Note: the PDK is modified. The flow below ran on ASAP7 with modified .lib files, in which the cells' delays, pin capacitances and power were randomly rescaled. The results are therefore not those of the original ASAP7. The other PDK files (.lef, .gds, wire RC) are unchanged.

--- src/rtl/bpf_fetch_unit.sv ---
// BPF CPU fetch front end: owns the PC, drives the dual-port code memory and
// sequences one filter run per packet (IDLE -> RUN -> DONE).
module bpf_fetch_unit #(
    parameter int CODE_ADDR_WIDTH = 10
) (
    input  logic                       i_clk,
    input  logic                       i_rst,
    input  logic                       i_start,
    input  logic                       i_inst_rd_en,
    input  logic                       i_pc_en,
    input  logic [1:0]                 i_pc_sel,
    input  logic [CODE_ADDR_WIDTH-1:0] i_jt,
    input  logic [CODE_ADDR_WIDTH-1:0] i_jf,
    input  logic [31:0]                i_imm,
    input  logic [CODE_ADDR_WIDTH-1:0] i_jmp_correction,
    input  logic                       i_acc,
    input  logic                       i_rej,
    output logic [CODE_ADDR_WIDTH-1:0] o_code_addr,
    output logic                       o_code_rd_en,
    input  logic [63:0]                i_code_data,
    output logic [63:0]                o_instr_out,
    output logic                       o_running,
    output logic                       o_verdict_vld,
    output logic                       o_verdict_acc
);

    localparam int W = CODE_ADDR_WIDTH;

    typedef enum logic [1:0] {
        ST_IDLE = 2'd0,
        ST_RUN  = 2'd1,
        ST_DONE = 2'd2
    } state_t;

    state_t         r_state;
    state_t         w_state_nxt;
    logic [W-1:0]   r_pc;
    logic [W-1:0]   w_pc_nxt;
    logic           r_rd_pending;
    logic [63:0]    r_instr_hold;
    logic           r_verdict_acc;
    logic           w_running;
    logic           w_verdict_vld;
    logic           w_code_rd_en;
    logic           w_verdict;
    logic           w_unused_imm;

    // Redirect target; all operands are already W bits so the sum wraps silently.
    function automatic logic [W-1:0] f_redirect(input logic [W-1:0] pc,
                                                input logic [W-1:0] off,
                                                input logic [W-1:0] corr);
        return pc + off - corr;
    endfunction

    assign w_unused_imm = ^i_imm[31:W];

    // State register
    always_ff @(posedge i_clk) begin
        if (i_rst) begin
            r_state <= ST_IDLE;
        end else begin
            r_state <= w_state_nxt;
        end
    end

    // Next-state logic; start is only honoured in IDLE
    always_comb begin
        w_state_nxt = r_state;
        case (r_state)
            ST_IDLE: begin
                if (i_start) begin
                    w_state_nxt = ST_RUN;
                end else begin
                    w_state_nxt = ST_IDLE;
                end
            end
            ST_RUN: begin
                if (w_verdict) begin
                    w_state_nxt = ST_DONE;
                end else begin
                    w_state_nxt = ST_RUN;
                end
            end
            ST_DONE: w_state_nxt = ST_IDLE;
            default: w_state_nxt = ST_IDLE;
        endcase
    end

    // Output decode from the state register
    always_comb begin
        w_running     = (r_state == ST_RUN);
        w_verdict_vld = (r_state == ST_DONE);
        w_code_rd_en  = w_running & i_inst_rd_en;
        w_verdict     = w_running & (i_acc | i_rej);
    end

    // Next PC: redirects are suppressed in the verdict cycle, PC parks at 0 outside RUN
    always_comb begin
        w_pc_nxt = r_pc;
        case (r_state)
            ST_RUN: begin
                if (w_verdict || !i_pc_en) begin
                    w_pc_nxt = r_pc;
                end else begin
                    case (i_pc_sel)
                        2'b00:   w_pc_nxt = r_pc + {{(W-1){1'b0}}, 1'b1};
                        2'b01:   w_pc_nxt = f_redirect(r_pc, i_jt, i_jmp_correction);
                        2'b10:   w_pc_nxt = f_redirect(r_pc, i_jf, i_jmp_correction);
                        2'b11:   w_pc_nxt = f_redirect(r_pc, i_imm[W-1:0], i_jmp_correction);
                        default: w_pc_nxt = r_pc;
                    endcase
                end
            end
            ST_IDLE: w_pc_nxt = {W{1'b0}};
            ST_DONE: w_pc_nxt = {W{1'b0}};
            default: w_pc_nxt = {W{1'b0}};
        endcase
    end

    // PC, read tracking, instruction hold and verdict registers
    always_ff @(posedge i_clk) begin
        if (i_rst) begin
            r_pc          <= {W{1'b0}};
            r_rd_pending  <= 1'b0;
            r_instr_hold  <= 64'd0;
            r_verdict_acc <= 1'b0;
        end else begin
            r_pc         <= w_pc_nxt;
            // A read launched in the verdict cycle is dropped.
            r_rd_pending <= w_code_rd_en & ~w_verdict;
            if (r_rd_pending) begin
                r_instr_hold <= i_code_data;
            end else begin
                r_instr_hold <= r_instr_hold;
            end
            if (w_verdict) begin
                r_verdict_acc <= i_acc;
            end else begin
                r_verdict_acc <= r_verdict_acc;
            end
        end
    end

    assign o_code_addr   = r_pc;
    assign o_code_rd_en  = w_code_rd_en;
    assign o_instr_out   = r_rd_pending ? i_code_data : r_instr_hold;
    assign o_running     = w_running;
    assign o_verdict_vld = w_verdict_vld;
    assign o_verdict_acc = r_verdict_acc;

endmodule

--- config.mk ---
export PLATFORM = asap7
export DESIGN_NAME = bpf_fetch_unit
export DESIGN_NICKNAME = d
export VERILOG_FILES = /design/src/rtl/bpf_fetch_unit.sv
export SDC_FILE = /design/constraint.sdc
export NUM_CORES = 1
export LEC_CHECK = 0
export BC_NLDM_LIB_FILES = /design/modified/asap7sc7p5t_AO_RVT_FF_nldm_211120.lib /design/modified/asap7sc7p5t_INVBUF_RVT_FF_nldm_220122.lib /design/modified/asap7sc7p5t_OA_RVT_FF_nldm_211120.lib /design/modified/asap7sc7p5t_SIMPLE_RVT_FF_nldm_211120.lib /design/modified/asap7sc7p5t_SEQ_RVT_FF_nldm_220123.lib
export BUFFER_PORTS_ARGS = -buffer_cell BUFx2_ASAP7_75t_R
export CAP_MARGIN = 0
export CORE_UTILIZATION = 45
export CORNER = BC
export CTS_BUF_LIST = BUFx2_ASAP7_75t_R
export CTS_CLUSTER_DIAMETER = 5
export DETAILED_ROUTE_END_ITERATION = 8
export GPL_TIMING_DRIVEN = 0
export HOLD_SLACK_MARGIN = 10.0
export PLACE_DENSITY = 0.76
export SLEW_MARGIN = 25
export SYNTH_ARGS = -nofsm -noshare
export SYNTH_HDL_FRONTEND = slang
export SYNTH_SLANG_ARGS = --single-unit
--- constraint.sdc ---
# times in ps, capacitances in fF
create_clock -name i_clk -period 450 [get_ports i_clk]
set_clock_uncertainty 15 [all_clocks]
set_input_delay 67.5 -clock i_clk [delete_from_list [all_inputs] [get_ports i_clk]]
set_output_delay 67.5 -clock i_clk [all_outputs]
set_load 2 [all_outputs]
--- asap7_excerpts/config.mk ---
# Excerpt of asap7/config.mk
# A value set with ?= is a default, which the design's own settings replace.
export DONT_USE_CELLS          = *x1p*_ASAP7* *xp*_ASAP7*
export DONT_USE_CELLS          += SDF* ICG*
export MIN_ROUTING_LAYER       ?= M2
export MIN_CLK_ROUTING_LAYER   ?= M4
export MAX_ROUTING_LAYER       ?= M7
--- asap7_excerpts/tech.lef ---
# Excerpt of asap7/lef/asap7_tech_1x_201209.lef
LAYER M1
  TYPE ROUTING ;
  DIRECTION VERTICAL ;
  PITCH 0.036 ;
  WIDTH 0.018 ;
END M1
LAYER M2
  TYPE ROUTING ;
  DIRECTION HORIZONTAL ;
  WIDTH 0.018 ;
  PITCH 0.045 0.036 ;
END M2
LAYER M3
  TYPE ROUTING ;
  DIRECTION VERTICAL ;
  PITCH 0.036 ;
  WIDTH 0.018 ;
END M3
LAYER M4
  TYPE ROUTING ;
  DIRECTION HORIZONTAL ;
  PITCH 0.048 ;
  WIDTH 0.024 ;
END M4
LAYER M5
  TYPE ROUTING ;
  DIRECTION VERTICAL ;
  PITCH 0.048 ;
  WIDTH 0.024 ;
END M5
LAYER M6
  TYPE ROUTING ;
  DIRECTION HORIZONTAL ;
  PITCH 0.064 ;
  WIDTH 0.032 ;
END M6
LAYER M7
  TYPE ROUTING ;
  DIRECTION VERTICAL ;
  PITCH 0.064 ;
  WIDTH 0.032 ;
  TYPE ROUTING ;
  DIRECTION VERTICAL ;
END M7
# Excerpt of asap7/lef/asap7sc7p5t_28_R_1x_220121a.lef
SITE asap7sc7p5t
  CLASS CORE ;
  SIZE 0.054 BY 0.270 ;
END asap7sc7p5t
--- asap7_excerpts/setRC.tcl ---
# Excerpt of asap7/setRC.tcl
# kohm/um and fF/um, for estimates until the routed wires are extracted.
set_layer_rc -layer M2 -resistance 4.62311E-02 -capacitance 1.84542E-01
set_layer_rc -layer M3 -resistance 3.63251E-02 -capacitance 1.53955E-01
set_layer_rc -layer M4 -resistance 2.03083E-02 -capacitance 1.89434E-01
set_layer_rc -layer M5 -resistance 1.93005E-02 -capacitance 1.71593E-01
set_layer_rc -layer M6 -resistance 1.18619E-02 -capacitance 1.76146E-01
set_layer_rc -layer M7 -resistance 1.25311E-02 -capacitance 1.47030E-01
set_wire_rc -signal -resistance 3.23151E-02 -capacitance 1.73323E-01
set_wire_rc -clock -resistance 5.13971E-02 -capacitance 1.44549E-01
--- asap7_excerpts/modified/cells.lib ---
/* Modified .lib (not the original ASAP7 values) */
/* An excerpt, not the whole library; the values are the modified ones that the flow read. It holds,
   for a selection of cell families, the type with the most total area after synthesis of run 1.
   Some cells of the worst setup path after synthesis of run 1 are included. Some of that path's
   arcs have their delay table, with only the index points near the path's slews and loads. Where
   several tables fit an arc's edges, the slowest sets its delay; tables that set no delay on this
   path are left out. The other tables are samples, cut to their first index points. Units and
   nominal conditions, the same in each file, are given once. Other cells, attributes and tables are
   omitted. */
/* /design/modified/asap7sc7p5t_AO_RVT_FF_nldm_211120.lib (modified) */
library (asap7sc7p5t_AO_RVT_FF_nldm_211120) {
  delay_model : table_lookup;
  capacitive_load_unit (1,ff);
  leakage_power_unit : "1pW";
  time_unit : "1ps";
  voltage_unit : "1V";
  input_threshold_pct_fall : 50;
  input_threshold_pct_rise : 50;
  nom_voltage : 0.77;
  output_threshold_pct_fall : 50;
  output_threshold_pct_rise : 50;
  slew_lower_threshold_pct_fall : 10;
  slew_lower_threshold_pct_rise : 10;
  slew_upper_threshold_pct_fall : 90;
  slew_upper_threshold_pct_rise : 90;
  lu_table_template (delay_template_7x7_x1) {
    variable_1 : input_net_transition;
    variable_2 : total_output_net_capacitance;
  }
  cell (AO21x1_ASAP7_75t_R) {
    area : 0.08748;
    leakage_power () {
      value : 95.1375;
    }
    pin (Y) {
      direction : output;
      function : "(A1 * A2) + (B)";
      max_capacitance : 46.08;
      timing () {
        related_pin : "A1";
        timing_sense : positive_unate;
        timing_type : combinational;
        cell_rise (delay_template_7x7_x1) {
          index_1 ("5, 10, 20");
          index_2 ("0.72, 1.44, 2.88");
          values ( \
            "12.6747, 15.0129, 19.201", \
            "13.5772, 15.9192, 20.1017", \
            "15.0714, 17.4562, 21.6833" \
          );
        }
      }
    }
    pin (A1) {
      direction : input;
      capacitance : 0.843211;
    }
    pin (A2) {
      direction : input;
      capacitance : 0.862475;
    }
    pin (B) {
      direction : input;
      capacitance : 0.86287;
    }
  }
}
/* /design/modified/asap7sc7p5t_INVBUF_RVT_FF_nldm_220122.lib (modified) */
library (asap7sc7p5t_INVBUF_RVT_FF_nldm_211120) {
  lu_table_template (delay_template_7x7_x1) {
    variable_1 : input_net_transition;
    variable_2 : total_output_net_capacitance;
  }
  cell (BUFx2_ASAP7_75t_R) {
    area : 0.0729;
    leakage_power () {
      value : 109.593;
    }
    pin (Y) {
      direction : output;
      function : "A";
      max_capacitance : 92.16;
      timing () {
        related_pin : "A";
        timing_sense : positive_unate;
        timing_type : combinational;
        cell_rise (delay_template_7x7_x1) {
          index_1 ("5, 10, 20");
          index_2 ("1.44, 2.88");
          values ( \
            "15.3996, 18.175", \
            "17.25, 20.0183", \
            "20.5292, 23.2802" \
          );
        }
      }
    }
    pin (A) {
      direction : input;
      capacitance : 0.582812;
    }
  }
  cell (INVx1_ASAP7_75t_R) {
    area : 0.04374;
    leakage_power () {
      value : 38.4871;
    }
    pin (Y) {
      direction : output;
      function : "!A";
      max_capacitance : 46.08;
      timing () {
        related_pin : "A";
        timing_sense : negative_unate;
        timing_type : combinational;
        cell_rise (delay_template_7x7_x1) {
          index_1 ("20, 40, 80, 160");
          index_2 ("1.44, 2.88, 5.76, 11.52");
          values ( \
            "12.8256, 17.8425, 26.2825, 42.97", \
            "17.0787, 23.7992, 33.9755, 50.9276", \
            "23.0771, 32.0357, 45.7357, 66.2598", \
            "31.4189, 43.3552, 62.0486, 89.4624" \
          );
        }
      }
    }
    pin (A) {
      direction : input;
      capacitance : 0.683716;
    }
  }
}
/* /design/modified/asap7sc7p5t_OA_RVT_FF_nldm_211120.lib (modified) */
library (asap7sc7p5t_OA_RVT_FF_nldm_211120) {
  lu_table_template (delay_template_7x7_x1) {
    variable_1 : input_net_transition;
    variable_2 : total_output_net_capacitance;
  }
  power_lut_template (power_template_7x7_x1) {
    variable_1 : input_transition_time;
    variable_2 : total_output_net_capacitance;
  }
  cell (OAI21x1_ASAP7_75t_R) {
    area : 0.11664;
    leakage_power () {
      value : 55.8605;
    }
    pin (Y) {
      direction : output;
      function : "(!A1 * !A2) + (!B)";
      max_capacitance : 46.08;
      internal_power () {
        related_pin : "B";
        when : "(!A1 * A2)";
        rise_power (power_template_7x7_x1) {
          index_1 ("5, 10, 20");
          index_2 ("0.72, 1.44, 2.88");
          values ( \
            "0.488681, 0.49813, 0.511272", \
            "0.47736, 0.483062, 0.49511", \
            "0.477495, 0.481823, 0.486331" \
          );
        }
      }
    }
    pin (A1) {
      direction : input;
      capacitance : 1.46227;
    }
    pin (A2) {
      direction : input;
      capacitance : 1.27313;
    }
    pin (B) {
      direction : input;
      capacitance : 1.62709;
    }
  }
  cell (OAI22x1_ASAP7_75t_R) {
    area : 0.1458;
    pin (Y) {
      direction : output;
      function : "(!A1 * !A2) + (!B1 * !B2)";
      max_capacitance : 46.08;
      timing () {
        related_pin : "A2";
        timing_sense : negative_unate;
        timing_type : combinational;
        when : "(!A1 * B1 * !B2)";
        cell_rise (delay_template_7x7_x1) {
          index_1 ("10, 20");
          index_2 ("0.72, 1.44, 2.88");
          values ( \
            "11.7975, 14.4188, 19.5311", \
            "14.7633, 18.1361, 23.6949" \
          );
        }
      }
    }
    pin (A1) {
      direction : input;
      capacitance : 1.41322;
    }
    pin (A2) {
      direction : input;
      capacitance : 1.57552;
    }
    pin (B1) {
      direction : input;
      capacitance : 1.30318;
    }
    pin (B2) {
      direction : input;
      capacitance : 1.47413;
    }
  }
}
/* /design/modified/asap7sc7p5t_SIMPLE_RVT_FF_nldm_211120.lib (modified) */
library (asap7sc7p5t_SIMPLE_RVT_FF_nldm_250407) {
  lu_table_template (delay_template_7x7) {
    variable_1 : input_net_transition;
    variable_2 : total_output_net_capacitance;
  }
  power_lut_template (power_template_7x7) {
    variable_1 : input_transition_time;
    variable_2 : total_output_net_capacitance;
  }
  cell (AND2x2_ASAP7_75t_R) {
    area : 0.08748;
    cell_leakage_power : 93.2173;
    leakage_power () {
      value : 93.2173;
    }
    pin (Y) {
      direction : output;
      function : "(A * B)";
      max_capacitance : 92.16;
      timing () {
        related_pin : "A";
        timing_sense : positive_unate;
        timing_type : combinational;
        cell_rise (delay_template_7x7) {
          index_1 ("5, 10, 20");
          index_2 ("1.44, 2.88");
          values ( \
            "18.6179, 21.8059", \
            "19.8606, 23.0455", \
            "22.0784, 25.2802" \
          );
        }
      }
      internal_power () {
        related_pin : "B";
        rise_power (power_template_7x7) {
          index_1 ("5, 10");
          index_2 ("1.44, 2.88");
          values ( \
            "0.65832, 0.680304", \
            "0.648366, 0.667582" \
          );
        }
      }
    }
    pin (A) {
      direction : input;
      capacitance : 0.72953;
    }
    pin (B) {
      direction : input;
      capacitance : 0.744344;
    }
  }
  cell (FAx1_ASAP7_75t_R) {
    area : 0.20412;
    cell_leakage_power : 141.067;
    leakage_power () {
      value : 141.067;
    }
    pin (CON) {
      direction : output;
      function : "(!A * !B) + (!A * !CI) + (!B * !CI)";
      max_capacitance : 46.08;
      timing () {
        related_pin : "A";
        timing_sense : negative_unate;
        timing_type : combinational;
        when : "(!B * CI)";
        cell_fall (delay_template_7x7) {
          index_1 ("20, 40, 80");
          index_2 ("2.88, 5.76");
          values ( \
            "24.4836, 36.8244", \
            "28.3956, 40.9999", \
            "34.3187, 48.433" \
          );
        }
      }
    }
    pin (SN) {
      direction : output;
      function : "(A * B * !CI) + (A * !B * CI) + (!A * B * CI) + (!A * !B * !CI)";
      max_capacitance : 46.08;
    }
    pin (A) {
      direction : input;
      capacitance : 2.32934;
    }
    pin (B) {
      direction : input;
      capacitance : 2.55586;
    }
    pin (CI) {
      direction : input;
      capacitance : 1.88247;
    }
  }
  cell (NAND2x1_ASAP7_75t_R) {
    area : 0.08748;
    cell_leakage_power : 52.5764;
    leakage_power () {
      value : 52.5764;
    }
    pin (Y) {
      direction : output;
      function : "(!A) + (!B)";
      max_capacitance : 46.08;
      timing () {
        related_pin : "A";
        timing_sense : negative_unate;
        timing_type : combinational;
        cell_rise (delay_template_7x7) {
          index_1 ("5, 10, 20");
          index_2 ("0.72, 1.44");
          values ( \
            "8.06514, 10.1475", \
            "9.76974, 11.8645", \
            "12.7861, 15.2785" \
          );
        }
      }
    }
    pin (A) {
      direction : input;
      capacitance : 1.23004;
    }
    pin (B) {
      direction : input;
      capacitance : 1.23183;
    }
  }
  cell (NOR2x1_ASAP7_75t_R) {
    area : 0.08748;
    cell_leakage_power : 37.157;
    leakage_power () {
      value : 37.157;
    }
    pin (Y) {
      direction : output;
      function : "(!A * !B)";
      max_capacitance : 46.08;
      timing () {
        related_pin : "A";
        timing_sense : negative_unate;
        timing_type : combinational;
        cell_rise (delay_template_7x7) {
          index_1 ("5, 10");
          index_2 ("0.72, 1.44, 2.88");
          values ( \
            "7.20765, 9.21438, 13.1393", \
            "8.5023, 10.5731, 14.5176" \
          );
        }
      }
    }
    pin (A) {
      direction : input;
      capacitance : 1.53611;
    }
    pin (B) {
      direction : input;
      capacitance : 1.55691;
    }
  }
  cell (OR3x1_ASAP7_75t_R) {
    area : 0.08748;
    cell_leakage_power : 67.7102;
    leakage_power () {
      value : 67.7102;
    }
    pin (Y) {
      direction : output;
      function : "(A) + (B) + (C)";
      max_capacitance : 46.08;
      timing () {
        related_pin : "A";
        timing_sense : positive_unate;
        timing_type : combinational;
        cell_rise (delay_template_7x7) {
          index_1 ("5, 10");
          index_2 ("0.72, 1.44, 2.88");
          values ( \
            "10.2851, 12.4281, 16.4448", \
            "11.734, 13.8797, 17.9041" \
          );
        }
      }
    }
    pin (A) {
      direction : input;
      capacitance : 0.987079;
    }
    pin (B) {
      direction : input;
      capacitance : 0.925912;
    }
    pin (C) {
      direction : input;
      capacitance : 0.975865;
    }
  }
  cell (XNOR2x2_ASAP7_75t_R) {
    area : 0.16038;
    cell_leakage_power : 197.587;
    leakage_power () {
      value : 197.587;
    }
    pin (Y) {
      direction : output;
      function : "(A * B) + (!A * !B)";
      max_capacitance : 92.16;
      timing () {
        related_pin : "A";
        timing_sense : negative_unate;
        timing_type : combinational;
        when : "!B";
        cell_fall (delay_template_7x7) {
          index_1 ("20, 40");
          index_2 ("1.44, 2.88");
          values ( \
            "29.9274, 32.6467", \
            "33.3631, 36.0828" \
          );
        }
      }
    }
    pin (A) {
      direction : input;
      capacitance : 1.41773;
    }
    pin (B) {
      direction : input;
      capacitance : 1.32879;
    }
  }
}
/* /design/modified/asap7sc7p5t_SEQ_RVT_FF_nldm_220123.lib (modified) */
library (asap7sc7p5t_SEQ_RVT_FF_nldm_220123) {
  lu_table_template (delay_template_7x7) {
    variable_1 : input_net_transition;
    variable_2 : total_output_net_capacitance;
  }
  power_lut_template (passive_power_template_7x1) {
    variable_1 : input_transition_time;
  }
  cell (DFFHQNx1_ASAP7_75t_R) {
    area : 0.2916;
    leakage_power () {
      value : 191.386;
    }
    pin (QN) {
      direction : output;
      function : "IQN";
      max_capacitance : 46.08;
      timing () {
        related_pin : "CLK";
        timing_sense : non_unate;
        timing_type : rising_edge;
        cell_fall (delay_template_7x7) {
          index_1 ("5, 10");
          index_2 ("2.88, 5.76, 11.52, 23.04");
          values ( \
            "65.2578, 79.168, 102.369, 145.163", \
            "67.6591, 81.5678, 104.746, 147.565" \
          );
        }
      }
    }
    pin (CLK) {
      direction : input;
      capacitance : 0.589871;
      internal_power () {
        when : "(!D * !QN)";
        fall_power (passive_power_template_7x1) {
          index_1 ("5, 10");
          values ( \
            "0.525555, 0.521313" \
          );
        }
      }
    }
    pin (D) {
      direction : input;
      capacitance : 0.702125;
    }
    ff (IQN,IQNN) {
      clocked_on : "CLK";
      next_state : "!D";
    }
  }
}
(results with the modified .lib)
After elaboration in Yosys (flattened, before gate mapping)
Index checks and enable logic that the tools add are counted.
- bits in registers: 78
- output and inout port bits: 78
- add/sub/neg operators: 7
- bitwise gates (word level): 6
- equality and inequality tests: 5
- mux-type cells: 5
- reductions and logical operators: 5
- operators with widths (cell ; number):
    64-bit two-way mux ; 1
    10-bit one-hot mux with 4 select lines ; 1
    10-bit adder ; 3
    10-bit subtractor ; 3
    10-bit by 1-bit adder with 10-bit output (second input constant) ; 1
    2-bit equality test (second input constant) ; 3
    2-bit by 1-bit equality test with 1-bit output (second input constant) ; 2
    2-bit logical NOT ; 2
    2-bit one-hot mux with 2 select lines ; 1
    1-bit bitwise AND ; 3
    2-bit two-way mux ; 1
    1-bit NOT ; 2
    2-bit OR reduction ; 1
    1-bit logical NOT ; 1
    1-bit logical OR ; 1
    1-bit two-way mux ; 1
    1-bit bitwise OR ; 1

Depth between registers and ports, before layout
Gate-level depths: netlist of run 1.
- word-level depth: 4
- mapped depth: 13
- mapped depth without buffers: 13

Worst setup path after synthesis of run 1
Ideal clock, no wire load.
- kind: reg-to-reg
- start: register r_pc[1], in the netlist o_code_addr[1]
- end: register r_pc[8], in the netlist o_code_addr[8]
- path buffers: 0
- path slack: -19.2 ps
- data required time: 414.8 ps
- setup time: 20.2 ps
- cell stages (with the launch flop): 14
- data arrival time: 434.0 ps
- path through: DFFHQNx1 INVx1 FAx1 INVx1 FAx1 FAx1 FAx1 INVx1 MAJx2 MAJx2 OAI21x1 XNOR2x2 OA211x2 OAI22x1
- longest elaborated chain between the ends: 3
- elaborated cells on any way between the ends: 8
- RTL lines (item ; RTL line ; source):
    from (decl) ; 37 ; logic [W-1:0] r_pc;
    from (signal assigned) ; 123 ; r_pc <= {W{1'b0}};
    from (signal assigned) ; 128 ; r_pc <= w_pc_nxt;
    10-bit adder ; 52 ; return pc + off - corr;
    10-bit subtractor ; 52 ;
    10-bit one-hot mux with 4 select lines * ; 105 ; case (i_pc_sel)
Every way passes the cells marked *; elsewhere a longest branch is shown, timed or not.
A chain may end at the register's enable or synchronous reset.

Final worst setup path of run 1
Ends and elaborated chain as after synthesis.

The excerpt's cells in the synthesized netlist of run 1
- instances and area (library cell ; number ; total area (µm²)):
    DFFHQNx1 ; 78 ; 22.745
    OAI21x1 ; 72 ; 8.398
    AND2x2 ; 85 ; 7.436
    NAND2x1 ; 77 ; 6.736
    FAx1 ; 30 ; 6.124
    XNOR2x2 ; 32 ; 5.132
    BUFx2 ; 33 ; 2.406
    INVx1 ; 53 ; 2.318
    AO21x1 ; 25 ; 2.187
    OR3x1 ; 10 ; 0.875
    NOR2x1 ; 6 ; 0.525
    OAI22x1 ; 1 ; 0.146
    other types (27) ; 116 ; 14.770
    all cells ; 618 ; 79.796

Worst setup path after synthesis of run 1, arc by arc
Ideal clock, no wire load.
- kind: reg-to-reg
- clock arrival at the launching flip-flop: 0.0 ps
- arcs (library cell ; pins ; edges ; input transition (ps) ; load capacitance (fF) ; arc delay (ps) ; arrival at the output (ps)):
    DFFHQNx1 ; CLK->QN ; rise->fall ; 0.0 ; 6.89 ; 81.3 ; 81.3
    INVx1 ; A->Y ; fall->rise ; 68.1 ; 5.65 ; 41.8 ; 123.1
    FAx1 ; CI->CON ; rise->fall ; 53.3 ; 1.88 ; 29.3 ; 152.3
    FAx1 ; CON->SN ; fall->rise ; 38.5 ; 0.68 ; 17.0 ; 169.3
    INVx1 ; A->Y ; rise->fall ; 33.5 ; 2.56 ; 17.9 ; 187.2
    FAx1 ; B->CON ; fall->rise ; 22.2 ; 2.33 ; 29.9 ; 217.1
    FAx1 ; A->CON ; rise->fall ; 45.6 ; 3.56 ; 32.2 ; 249.4
    FAx1 ; A->CON ; fall->rise ; 50.8 ; 2.10 ; 33.1 ; 282.5
    INVx1 ; A->Y ; rise->fall ; 54.2 ; 1.23 ; 14.5 ; 296.9
    MAJx2 ; C->Y ; fall->fall ; 18.8 ; 1.23 ; 23.7 ; 320.7
    MAJx2 ; C->Y ; fall->fall ; 8.8 ; 2.86 ; 24.2 ; 344.8
    OAI21x1 ; A1->Y ; fall->rise ; 15.0 ; 1.41 ; 16.5 ; 361.3
    XNOR2x2 ; A->Y ; rise->fall ; 21.1 ; 0.67 ; 28.7 ; 390.0
    OA211x2 ; A2->Y ; fall->fall ; 7.2 ; 1.57 ; 30.7 ; 420.7
    OAI22x1 ; A2->Y ; fall->rise ; 15.4 ; 0.70 ; 13.3 ; 434.0
- data arrival time: 434.0 ps
- data required time: 414.8 ps
- path slack: -19.2 ps

(results with the modified .lib)
==> results.sh, run 1 <==
export IMPL_syn_area_um2=79.8
export IMPL_gp_congestion=0.570
export IMPL_vdd_drop_max_mv=1.90
export IMPL_syn_num_nets=783
export IMPL_cp_num_buf_inv=3
export IMPL_synthAdderAreaFrac=0.106
export IMPL_syn_to_final_growth_pct=26.9
export IMPL_status="finished, final reports clean"
export IMPL_grt_max_degree=16
export IMPL_p_leak_uw=0.0746
export IMPL_rr_worst_depth=13
export IMPL_route_m3_wl_um=754
export IMPL_finalWirelength_um=1710
export IMPL_critPathCaptureType="register"
export IMPL_p_per_area_mw_per_mm2=6090
export IMPL_first_global_vias=5679
export IMPL_num_antenna_cells=0
export IMPL_hpwlAfterDp_um=1430
export IMPL_critPathSlowestCell="DFFHQNx2"
export IMPL_wl_per_cell_um=1.79
export IMPL_ctsHtreeMaxLevel=3
export IMPL_clkSlewWorstSetupHoldPaths_ps=44
export IMPL_nets=1016
export IMPL_yosys_area_share_simple=0.224
export IMPL_finalHoldViolCount=0
export IMPL_grtUsageTotal=0.0881
export IMPL_maxCapViolations=0
export IMPL_cp_arrival_ps=470
export IMPL_core_area_um2=176
export IMPL_grt_pass1_wl_um=2660
export IMPL_syn_avg_cell_area_um2=0.129
export IMPL_wl_m2_um=665
export IMPL_drive_gt1_frac=0.543
export IMPL_viasPerCell=6.31
export IMPL_dpl_worst_slack_ps=-16.2
export IMPL_dieArea_um2=235
export IMPL_final_seq_area_um2=22.8
export IMPL_multiInputGateArea_um2=51.8
export IMPL_die_x_um=15.3
export IMPL_synthXorXnorAreaFrac=0.0987
export IMPL_port_buffers=188
export IMPL_tightest_slew_ps=138
export IMPL_whs_path_depth=4
export IMPL_path_delay_family="adder cells"
export IMPL_timing_final_crit_period_ps=440
export IMPL_r2r_start="o_code_addr[1]"
export IMPL_cp_cell_sequence="INVx2, FAx1, INVx1, FAx1, FAx1, FAx1, INVx1, MAJx2, MAJx2, OAI21x1, XNOR2x2, OA211x2, OAI22x1"
export IMPL_rrSetupSlack_ps=10
export IMPL_setup_viol=0
export IMPL_setup_ws_ps=9.60
export IMPL_rr_endpoint="o_code_addr[8]"
export IMPL_min_path_type="in2reg"
export IMPL_clock_sinks=78
export IMPL_row_count=49
export IMPL_cts_tree="done"
export IMPL_crit_path_frequent_cell="FAx1"
export IMPL_ios=213
export IMPL_synthFlopType="DFFHQNx1"
export IMPL_placed_area_um2=96.4
export IMPL_startpoint_type="register"
export IMPL_overflow=0
export IMPL_wl_m4_um=212
export IMPL_synth_cell_type_count=39
export IMPL_holdPathEnd="r_instr_hold[33]"
export IMPL_first_iter_violations=93
export IMPL_final_area_um2=101
export IMPL_cp_num_cells=13
export IMPL_vias=6023
export IMPL_max_freq_mhz=2270
export IMPL_path_class="reg2reg"
export IMPL_cts_inserted_buffers=9
export IMPL_cp_max_fo=4
export IMPL_clock_path_buffers=2
export IMPL_yosysSeqAreaShare=0.285
export IMPL_power_total_uw=616
export IMPL_nFillCells=955
export IMPL_slew_violations=0
export IMPL_rsz0062_at_grt="true"
export IMPL_drcViolationCount=0
export IMPL_clock_latency_ps=62
export IMPL_fin_tns_setup_ps=0
export IMPL_ant_nets=0
export IMPL_dieHeight_um=15.3
export IMPL_synth_seq_cells=78
export IMPL_min_from="i_code_data[33]"
export IMPL_synth_compound_area_frac=0.221
export IMPL_worstPathRequired_ps=479
export IMPL_slowest_delay_ps=82
export IMPL_syn_inst=618
export IMPL_synth_comb_area_leader="simple AND/OR/NAND/NOR gates"
export IMPL_start_util=0.454
export IMPL_slew_headroom=0.568
export IMPL_clockRootBuffer="BUFx2"
export IMPL_async_flop_share=0
export IMPL_min_period_over_period=0.979
export IMPL_first_pass_iters=4
export IMPL_synth_warnings=1
-- cells in the final DEF, fill, tap and decap left out, types with 4 or more instances in the layout --
cell type / Yosys / final
OR3x1: 10 / 10
XOR2x2: 16 / 16
NAND2x1: 77 / 77
DFFHQNx2: 0 / 4
NOR2x1: 6 / 6
XNOR2x2: 32 / 32
BUFx3: 2 / 7
OAI21x1: 72 / 72
BUFx2: 33 / 259
OA21x2: 9 / 9
MAJx2: 18 / 18
AO21x1: 25 / 25
AND3x1: 6 / 6
AOI21x1: 12 / 12
OA211x2: 9 / 9
INVx1: 53 / 52
AND2x2: 85 / 85
OR2x2: 8 / 8
DFFHQNx1: 78 / 74
AO221x1: 14 / 14
FAx1: 30 / 30
-- per-stage QoR --
stage	utilization	hold slack, ps	std cells
after global routing	0.576	10.0	954
after global placement	0.548	50.9	904
after CTS	0.565	11.0	927
after floorplan	-	42.4	618
after detailed placement	0.548	51.2	904
final	0.576	14.0	954
-- sequential cells by signal (all words and copies together) (netlist names) --
| name | count |
|---|---|
| r_instr_hold | 64 |
| o_code_addr | 10 |
| r_state | 2 |
| o_verdict_acc | 1 |
| r_rd_pending | 1 |
-- logic make-up (layout without fill, tap and decap cells) --
group | after synthesis | in the layout
adder cells (fa/ha/maj) | 48 | 48
flip-flops | 78 | 78
buffers and inverters | 91 | 329
AND/OR/NAND/NOR | 201 | 201
AO/OA/AOI/OAI | 151 | 151
XOR/XNOR | 49 | 49
-- power breakdown --
part / switching [uW] / internal (uW) / leakage [uW]
sequential: 4.18 / 191 / 0.0166
combinational: 134 / 130 / 0.0568
clock: 119 / 37.4 / 0.00122
total: 257 / 359 / 0.0746
-- worst min-delay path: cells and delay by family --
family / cells / cell delay [ps]
compound gates: 1 / 9
buf+inv: 1 / 13
simple gates: 2 / 26
-- how the worst max path moves through the flow --
stage	endpoint	from
2_1_floorplan	o_code_addr[8]	o_code_addr[1]
3_3_place_gp	o_code_addr[8]	o_code_addr[1]
3_5_place_dp	o_code_addr[8]	o_code_addr[1]
4_1_cts	o_code_addr[8]	o_code_addr[1]
5_1_grt	o_code_addr[8]	o_code_addr[1]
6_report	o_code_addr[8]	o_code_addr[1]
-- what timing repair did --
item	4_1_cts	5_1_grt
hold endpoints to repair	1	26
pin swaps	2	4
gates resized for setup	1	2
endpoints found under the setup margin	2	2
hold buffers	3	26
setup buffers	4	1
-- area by class of cell --
class / count / area share
clock inverters: 7 / 0.0158
clock buffers: 9 / 0.00648
repair buffers: 222 / 0.161
well taps: 98 / 0.0282
flip-flops and latches: 78 / 0.225
multi-input cells: 449 / 0.512
inverters: 54 / 0.0236
plain buffers: 37 / 0.0281
-- synth_stat cells (all sizes together), types with 12 or more instances --
cell | n | share of area
NAND2 | 77 | 0.084
BUF | 37 | 0.036
AO21 | 25 | 0.027
FA | 30 | 0.077
AOI21 | 12 | 0.018
OAI21 | 72 | 0.11
AND2 | 86 | 0.095
MAJ | 18 | 0.030
XOR2 | 16 | 0.032
INV | 54 | 0.030
XNOR2 | 33 | 0.067
DFFHQN | 78 | 0.29
AO221 | 14 | 0.026
-- layer usage --
layer	vias to the layer above	global-route usage	part of all wire
M7	-	0	0
M4	92	0.0296	0.12
M1	2423	-	-
M2	3163	0.208	0.39
M6	0	0	0
M3	345	0.166	0.44
M5	0	0.0286	0.046
Note: power is estimated with default switching activity, not from simulation.
==> run 2: changes to the inputs <==
--- a/config.mk
+++ b/config.mk
@@ -16,7 +16,7 @@
 export GPL_TIMING_DRIVEN = 0
 export HOLD_SLACK_MARGIN = 10.0
 export PLACE_DENSITY = 0.76
-export SLEW_MARGIN = 25
+export SETUP_SLACK_MARGIN = 30.0
 export SYNTH_ARGS = -nofsm -noshare
 export SYNTH_HDL_FRONTEND = slang
 export SYNTH_SLANG_ARGS = --single-unit
(results with the modified .lib)
==> run 2 against run 1 <==
Against the previous run:
- final area up 1.4%
- highest routed layer unchanged
- sequential power about the same
- via count increased by 0.70%
- register-to-register slack gained 6 ps
- largest power group unchanged
- largest cell class unchanged
- core utilization up 0.81 points
- non-clock buffer count is 15 higher
- first-iteration DRC count did not move
- critical path depth did not move
==> results.sh, run 2 (synthesis gave the netlist of run 1 again) <==
export IMPL_clock_latency_ps=61
export IMPL_hpwlAfterDp_um=1430
export IMPL_cp_cell_sequence="INVx3, FAx1, INVx1, FAx1, FAx1, FAx1, INVx1, MAJx2, MAJx2, OAI21x1, XNOR2x2, OA211x2, OAI22x1"
export IMPL_wl_m4_um=223
export IMPL_final_core_util=0.584
export IMPL_viasPerCell=6.26
export IMPL_p_comb_frac=0.437
export IMPL_largest_reg_flops=64
export IMPL_dieHeight_um=15.3
export IMPL_finalWirelength_um=1740
export IMPL_clock_sinks=78
export IMPL_nets=1031
export IMPL_finalHoldViolCount=0
export IMPL_clock_path_buffers=2
export IMPL_hold_ws_ps=14.8
export IMPL_status="finished, final reports clean"
export IMPL_grt_pass1_wl_um=2710
export IMPL_min_period_over_period=0.965
export IMPL_syn_to_final_growth_pct=28.7
export IMPL_first_global_vias=5711
export IMPL_port_buffers=188
export IMPL_gp_congestion=0.566
export IMPL_drcViolationCount=0
export IMPL_slowest_delay_ps=86
export IMPL_die_x_um=15.3
export IMPL_worstPathRequired_ps=479
export IMPL_tightest_slew_ps=137
export IMPL_ios=213
export IMPL_cp_arrival_ps=463
export IMPL_cts_tree="done"
export IMPL_timing_final_crit_period_ps=434
export IMPL_grtUsageTotal=0.0901
export IMPL_largest_register="r_instr_hold"
export IMPL_drive_gt1_frac=0.553
export IMPL_clockRootBuffer="BUFx2"
export IMPL_setup_viol=0
export IMPL_ant_nets=0
export IMPL_p_leak_uw=0.0769
export IMPL_max_freq_mhz=2300
export IMPL_critPathSlowestCell="DFFHQNx2"
export IMPL_slew_violations=0
export IMPL_maxCapViolations=0
export IMPL_startpoint_type="register"
export IMPL_num_antenna_cells=0
export IMPL_path_class="reg2reg"
export IMPL_clkPwrFrac=0.251
export IMPL_cts_inserted_buffers=9
export IMPL_first_iter_violations=93
export IMPL_first_pass_iters=4
export IMPL_cp_max_fo=2
export IMPL_power_total_uw=624
export IMPL_swShare=0.417
export IMPL_wl_per_cell_um=1.80
export IMPL_mostFrequentLayoutCell="BUFx2"
export IMPL_wl_m2_um=661
export IMPL_netSwitchingPower_uw=260
export IMPL_p_per_area_mw_per_mm2=6080
export IMPL_row_count=49
export IMPL_ctsHtreeMaxLevel=3
export IMPL_grt_max_degree=16
export IMPL_vdd_drop_max_mv=1.85
export IMPL_start_util=0.454
export IMPL_crit_path_frequent_cell="FAx1"
export IMPL_critPathCaptureType="register"
export IMPL_route_m3_wl_um=775
export IMPL_overflow=0
export IMPL_p_int_uw=364
export IMPL_core_area_um2=176
export IMPL_rsz0062_at_grt="true"
export IMPL_layout_common_cells="BUFx2 (259), AND2x2 (85), NAND2x1 (77)"
export IMPL_power_frac_seq=0.313
export IMPL_vias=6065
export IMPL_slew_headroom=0.571
export IMPL_min_path_type="in2reg"
export IMPL_clkSlewWorstSetupHoldPaths_ps=43
export IMPL_dieArea_um2=235
==> run 2: changes by cell type in the layout (fill, tap and decap cells not counted), sizes merged <==
cell / previous run / this run
BUF: 268 / 283
==> run 2: final timing paths <==
check        cells past startpoint        startpoint  slack [ps]                to
max                             13    o_code_addr[1]          16    o_code_addr[8]
min                              4   i_code_data[55]          15  r_instr_hold[55]
max reg2reg                     13    o_code_addr[1]          16    o_code_addr[8]
min reg2reg                      2  r_instr_hold[46]          58  r_instr_hold[46]
==> run 2: routing by layer <==
| metal | share of wire | vias up | global-route usage |
|---|---|---|---|
| M1 | - | 2450 | - |
| M2 | 0.38 | 3162 | 0.212 |
| M3 | 0.44 | 362 | 0.167 |
| M4 | 0.13 | 91 | 0.0311 |
| M5 | 0.047 | 0 | 0.0322 |
| M6 | 0 | 0 | 0 |
| M7 | 0 | - | 0 |
==> run 2: cell type report <==
cell class	instances	area, um2
sequential	78	22.8
tap	98	2.86
timing repair buffer	237	17.7
clock buffer	9	0.656
multi-input combinational	449	51.8
clock inverter	7	1.56
buffer	37	2.84
inverter	54	2.41
fill	985	73.1
==> run 2: power groups by stage <==
stage / Sequential (uW) / Combinational, uW / Clock (uW)
floorplan: 202 / 211 / 0
global route: 196 / 284 / 168
detailed placement: 202 / 258 / 0
global placement: 202 / 257 / 0
CTS: 195 / 262 / 160
finish: 195 / 272 / 156
==> run 2: stage by stage <==
| stage | setup WS, ps | TNS (ps) | area [um2] | instances |
|---|---|---|---|---|
| 6_report | 15.9 | 0 | 103 | 969 |
| 5_1_grt | 4.52 | 0 | 103 | 969 |
| 4_1_cts | 16.4 | 0 | 99.8 | 933 |
| 3_5_place_dp | -10.3 | -14.6 | 96.4 | 904 |
| 3_3_place_gp | -10.1 | -13.6 | 96.4 | 904 |
| 2_1_floorplan | 8.90 | 0 | 79.8 | 618 |
==> run 2: critical path: cells and delay by family (launching register included) <==
family | cells | cell delay (ps)
DFF | 1 | 86
adders and majority gates | 6 | 176
xor gates and xnor gates | 1 | 30
buffers and inverters | 3 | 46
AOI/OAI and AO/OA | 3 | 62
==> run 2: timing repair <==
item | CTS | global route
hold endpoints to repair | 1 | 26
hold buffers | 3 | 26
pin swaps | 10 | 11
resized for setup | 6 | 2
setup buffers | 10 | 10
setup endpoints to repair | 6 | 6
==> run 3: changes to the inputs <==
--- a/config.mk
+++ b/config.mk
@@ -6,7 +6,7 @@
 export NUM_CORES = 1
 export LEC_CHECK = 0
 export BC_NLDM_LIB_FILES = /design/modified/asap7sc7p5t_AO_RVT_FF_nldm_211120.lib /design/modified/asap7sc7p5t_INVBUF_RVT_FF_nldm_220122.lib /design/modified/asap7sc7p5t_OA_RVT_FF_nldm_211120.lib /design/modified/asap7sc7p5t_SIMPLE_RVT_FF_nldm_211120.lib /design/modified/asap7sc7p5t_SEQ_RVT_FF_nldm_220123.lib
-export BUFFER_PORTS_ARGS = -buffer_cell BUFx2_ASAP7_75t_R
+export BUFFER_PORTS_ARGS = -buffer_cell BUFx4_ASAP7_75t_R
 export CAP_MARGIN = 0
 export CORE_UTILIZATION = 45
 export CORNER = BC
@@ -15,7 +15,7 @@
 export DETAILED_ROUTE_END_ITERATION = 8
 export GPL_TIMING_DRIVEN = 0
 export HOLD_SLACK_MARGIN = 10.0
-export PLACE_DENSITY = 0.76
+export PLACE_DENSITY = 0.83
 export SETUP_SLACK_MARGIN = 30.0
 export SYNTH_ARGS = -nofsm -noshare
 export SYNTH_HDL_FRONTEND = slang
(results with the modified .lib)
==> run 3 against run 2 <==
Against the previous run:
- cell count fell by 3.7%
- wire length down 1.1%
- final area is 1.5% higher
- register-to-register slack about the same
- critical endpoint is now o_code_addr[9]
- largest power group unchanged
==> results.sh, run 3 (synthesis gave the netlist of run 1 again) <==
export IMPL_overflow=0
export IMPL_core_area_um2=176
export IMPL_holdPathEnd="r_instr_hold[33]"
export IMPL_clock_path_buffers=2
export IMPL_hpwlAfterDp_um=1450
export IMPL_final_area_um2=104
export IMPL_critPathSlowestCell="DFFHQNx1"
export IMPL_power_total_uw=609
export IMPL_rr_worst_depth=8
export IMPL_path_class="reg2reg"
export IMPL_critPathCaptureType="register"
export IMPL_use_m4=0.0289
export IMPL_ctsHtreeMaxLevel=3
export IMPL_min_period_over_period=0.965
export IMPL_ant_nets=0
export IMPL_cts_tree="done"
export IMPL_largest_reg_flops=64
export IMPL_cp_max_fo=7
export IMPL_rr_endpoint="o_code_addr[9]"
export IMPL_min_path_type="in2reg"
export IMPL_max_freq_mhz=2300
export IMPL_status="finished, final reports clean"
export IMPL_tightest_slew_ps=135
export IMPL_worstPathRequired_ps=485
export IMPL_p_per_area_mw_per_mm2=5840
export IMPL_viasPerCell=6.35
export IMPL_clock_latency_ps=59
export IMPL_clock_sinks=78
export IMPL_post_place_cells=904
export IMPL_rsz0062_at_grt="true"
export IMPL_grt_use_m2=0.211
export IMPL_vias=5928
export IMPL_finalHoldViolCount=0
export IMPL_num_antenna_cells=0
export IMPL_timing_final_crit_period_ps=434
export IMPL_nFillCells=885
export IMPL_finalWirelength_um=1720
export IMPL_first_global_vias=5709
export IMPL_clockRootBuffer="BUFx2"
export IMPL_die_x_um=15.3
export IMPL_dieHeight_um=15.3
export IMPL_p_leak_uw=0.0819
export IMPL_min_from="i_code_data[33]"
export IMPL_drcViolationCount=0
export IMPL_largest_register="r_instr_hold"
export IMPL_cp_arrival_ps=469
export IMPL_grt_busiest_layer="M2"
export IMPL_ios=213
export IMPL_slew_headroom=0.579
export IMPL_final_seq_area_um2=22.8
export IMPL_gp_congestion=0.580
export IMPL_slowest_delay_ps=116
export IMPL_grt_max_degree=14
export IMPL_syn_to_final_growth_pct=30.7
export IMPL_first_pass_iters=5
export IMPL_r2r_start="o_code_addr[6]"
export IMPL_wl_per_cell_um=1.85
export IMPL_port_buffers=188
export IMPL_nets=995
export IMPL_slew_violations=0
export IMPL_placed_area_um2=102
export IMPL_clkSlewWorstSetupHoldPaths_ps=39
export IMPL_maxCapViolations=0
export IMPL_cp_cell_sequence="FAx1, OA211x2, AO21x1, MAJx2, MAJx2, AO211x2, OAI21x1, OA31x2"
export IMPL_crit_path_frequent_cell="MAJx2"
export IMPL_cts_inserted_buffers=9
export IMPL_dieArea_um2=235
export IMPL_fin_cells=933
export IMPL_first_iter_violations=139
export IMPL_setup_viol=0
export IMPL_row_count=49
export IMPL_startpoint_type="register"
export IMPL_rrSetupSlack_ps=16
export IMPL_layout_common_cells="BUFx4 (188), AND2x2 (85), NAND2x1 (77)"
export IMPL_m3_usage=0.166
export IMPL_mostFrequentLayoutCell="BUFx4"
export IMPL_multiInputGateArea_um2=51.8
export IMPL_start_util=0.454
export IMPL_grt_pass1_wl_um=2690
export IMPL_whs_path_depth=4
export IMPL_drive_gt1_frac=0.531
export IMPL_vdd_drop_max_mv=1.58
export IMPL_grtUsageTotal=0.0894
## run 3: cell count changes in the layout (fill, tap and decap cells not counted), moves of 2 or more
cell | before | now
DFFHQNx2 | 6 | 3
INVx5 | 0 | 2
DFFHQNx1 | 72 | 75
BUFx6f | 3 | 1
CKINVDCx5p33 | 2 | 0
BUFx2 | 259 | 45
BUFx4 | 0 | 188
BUFx3 | 20 | 13
## run 3: power by group
group          switching (uW)  internal [uW]  total, uW
clock network             105           33.6        138
logic                     133            142        276
registers                4.24            191        195
total                     242            366        609
## run 3: final cells by class
cell class / count / area share
Buffer: 37 / 0.0273
Sequential cell: 78 / 0.219
Multi-Input combinational cell: 449 / 0.497
Inverter: 54 / 0.0231
Tap cell: 98 / 0.0274
Clock buffer: 10 / 0.00699
Timing Repair Buffer: 201 / 0.195
Clock inverter: 6 / 0.00489
## run 3: critical path: cells and delay by family, from the launching register on
family                   cells  cell delay, ps
adder cells (fa/ha/maj)      3             148
AO/OA/AOI/OAI                5             143
flip-flops                   1             116
## run 3: worst max-delay path by stage
stage                    from             end  slack, ps  cells after the start
2_1_floorplan  o_code_addr[1]  o_code_addr[8]          9                     13
3_3_place_gp   o_code_addr[1]  o_code_addr[8]         -9                     13
3_5_place_dp   o_code_addr[1]  o_code_addr[8]        -13                     13
4_1_cts        o_code_addr[1]  o_code_addr[9]         14                     12
5_1_grt        o_code_addr[1]  o_code_addr[8]          2                     13
6_report       o_code_addr[6]  o_code_addr[9]         16                      8
## run 3: through the flow
| stage | util | setup slack, ps | hold WS, ps | TNS (ps) |
|---|---|---|---|---|
| 3_3_place_gp | 0.580 | -9.38 | 50.7 | -11.2 |
| 2_1_floorplan | - | 8.90 | 42.4 | 0 |
| 6_report | 0.593 | 15.8 | 23.1 | 0 |
| 4_1_cts | 0.592 | 13.8 | 21.8 | 0 |
| 3_5_place_dp | 0.580 | -13.0 | 52.9 | -18.4 |
| 5_1_grt | 0.593 | 1.69 | 16.5 | 0 |
## run 3: timing repair
item                                    CTS  global route
endpoints found under the hold margin     1             0
gates resized for setup                   2             0
endpoints found under the setup margin    6             6
hold buffers                              2             0
pin swaps                                 7            10
setup buffers                             9             2
## run 3: layer usage
layer	routed length (um)	up-vias
M2	644	3099
M3	752	367
M1	-	2378
M6	0	0
M5	87	0
M4	236	84
M7	0	-
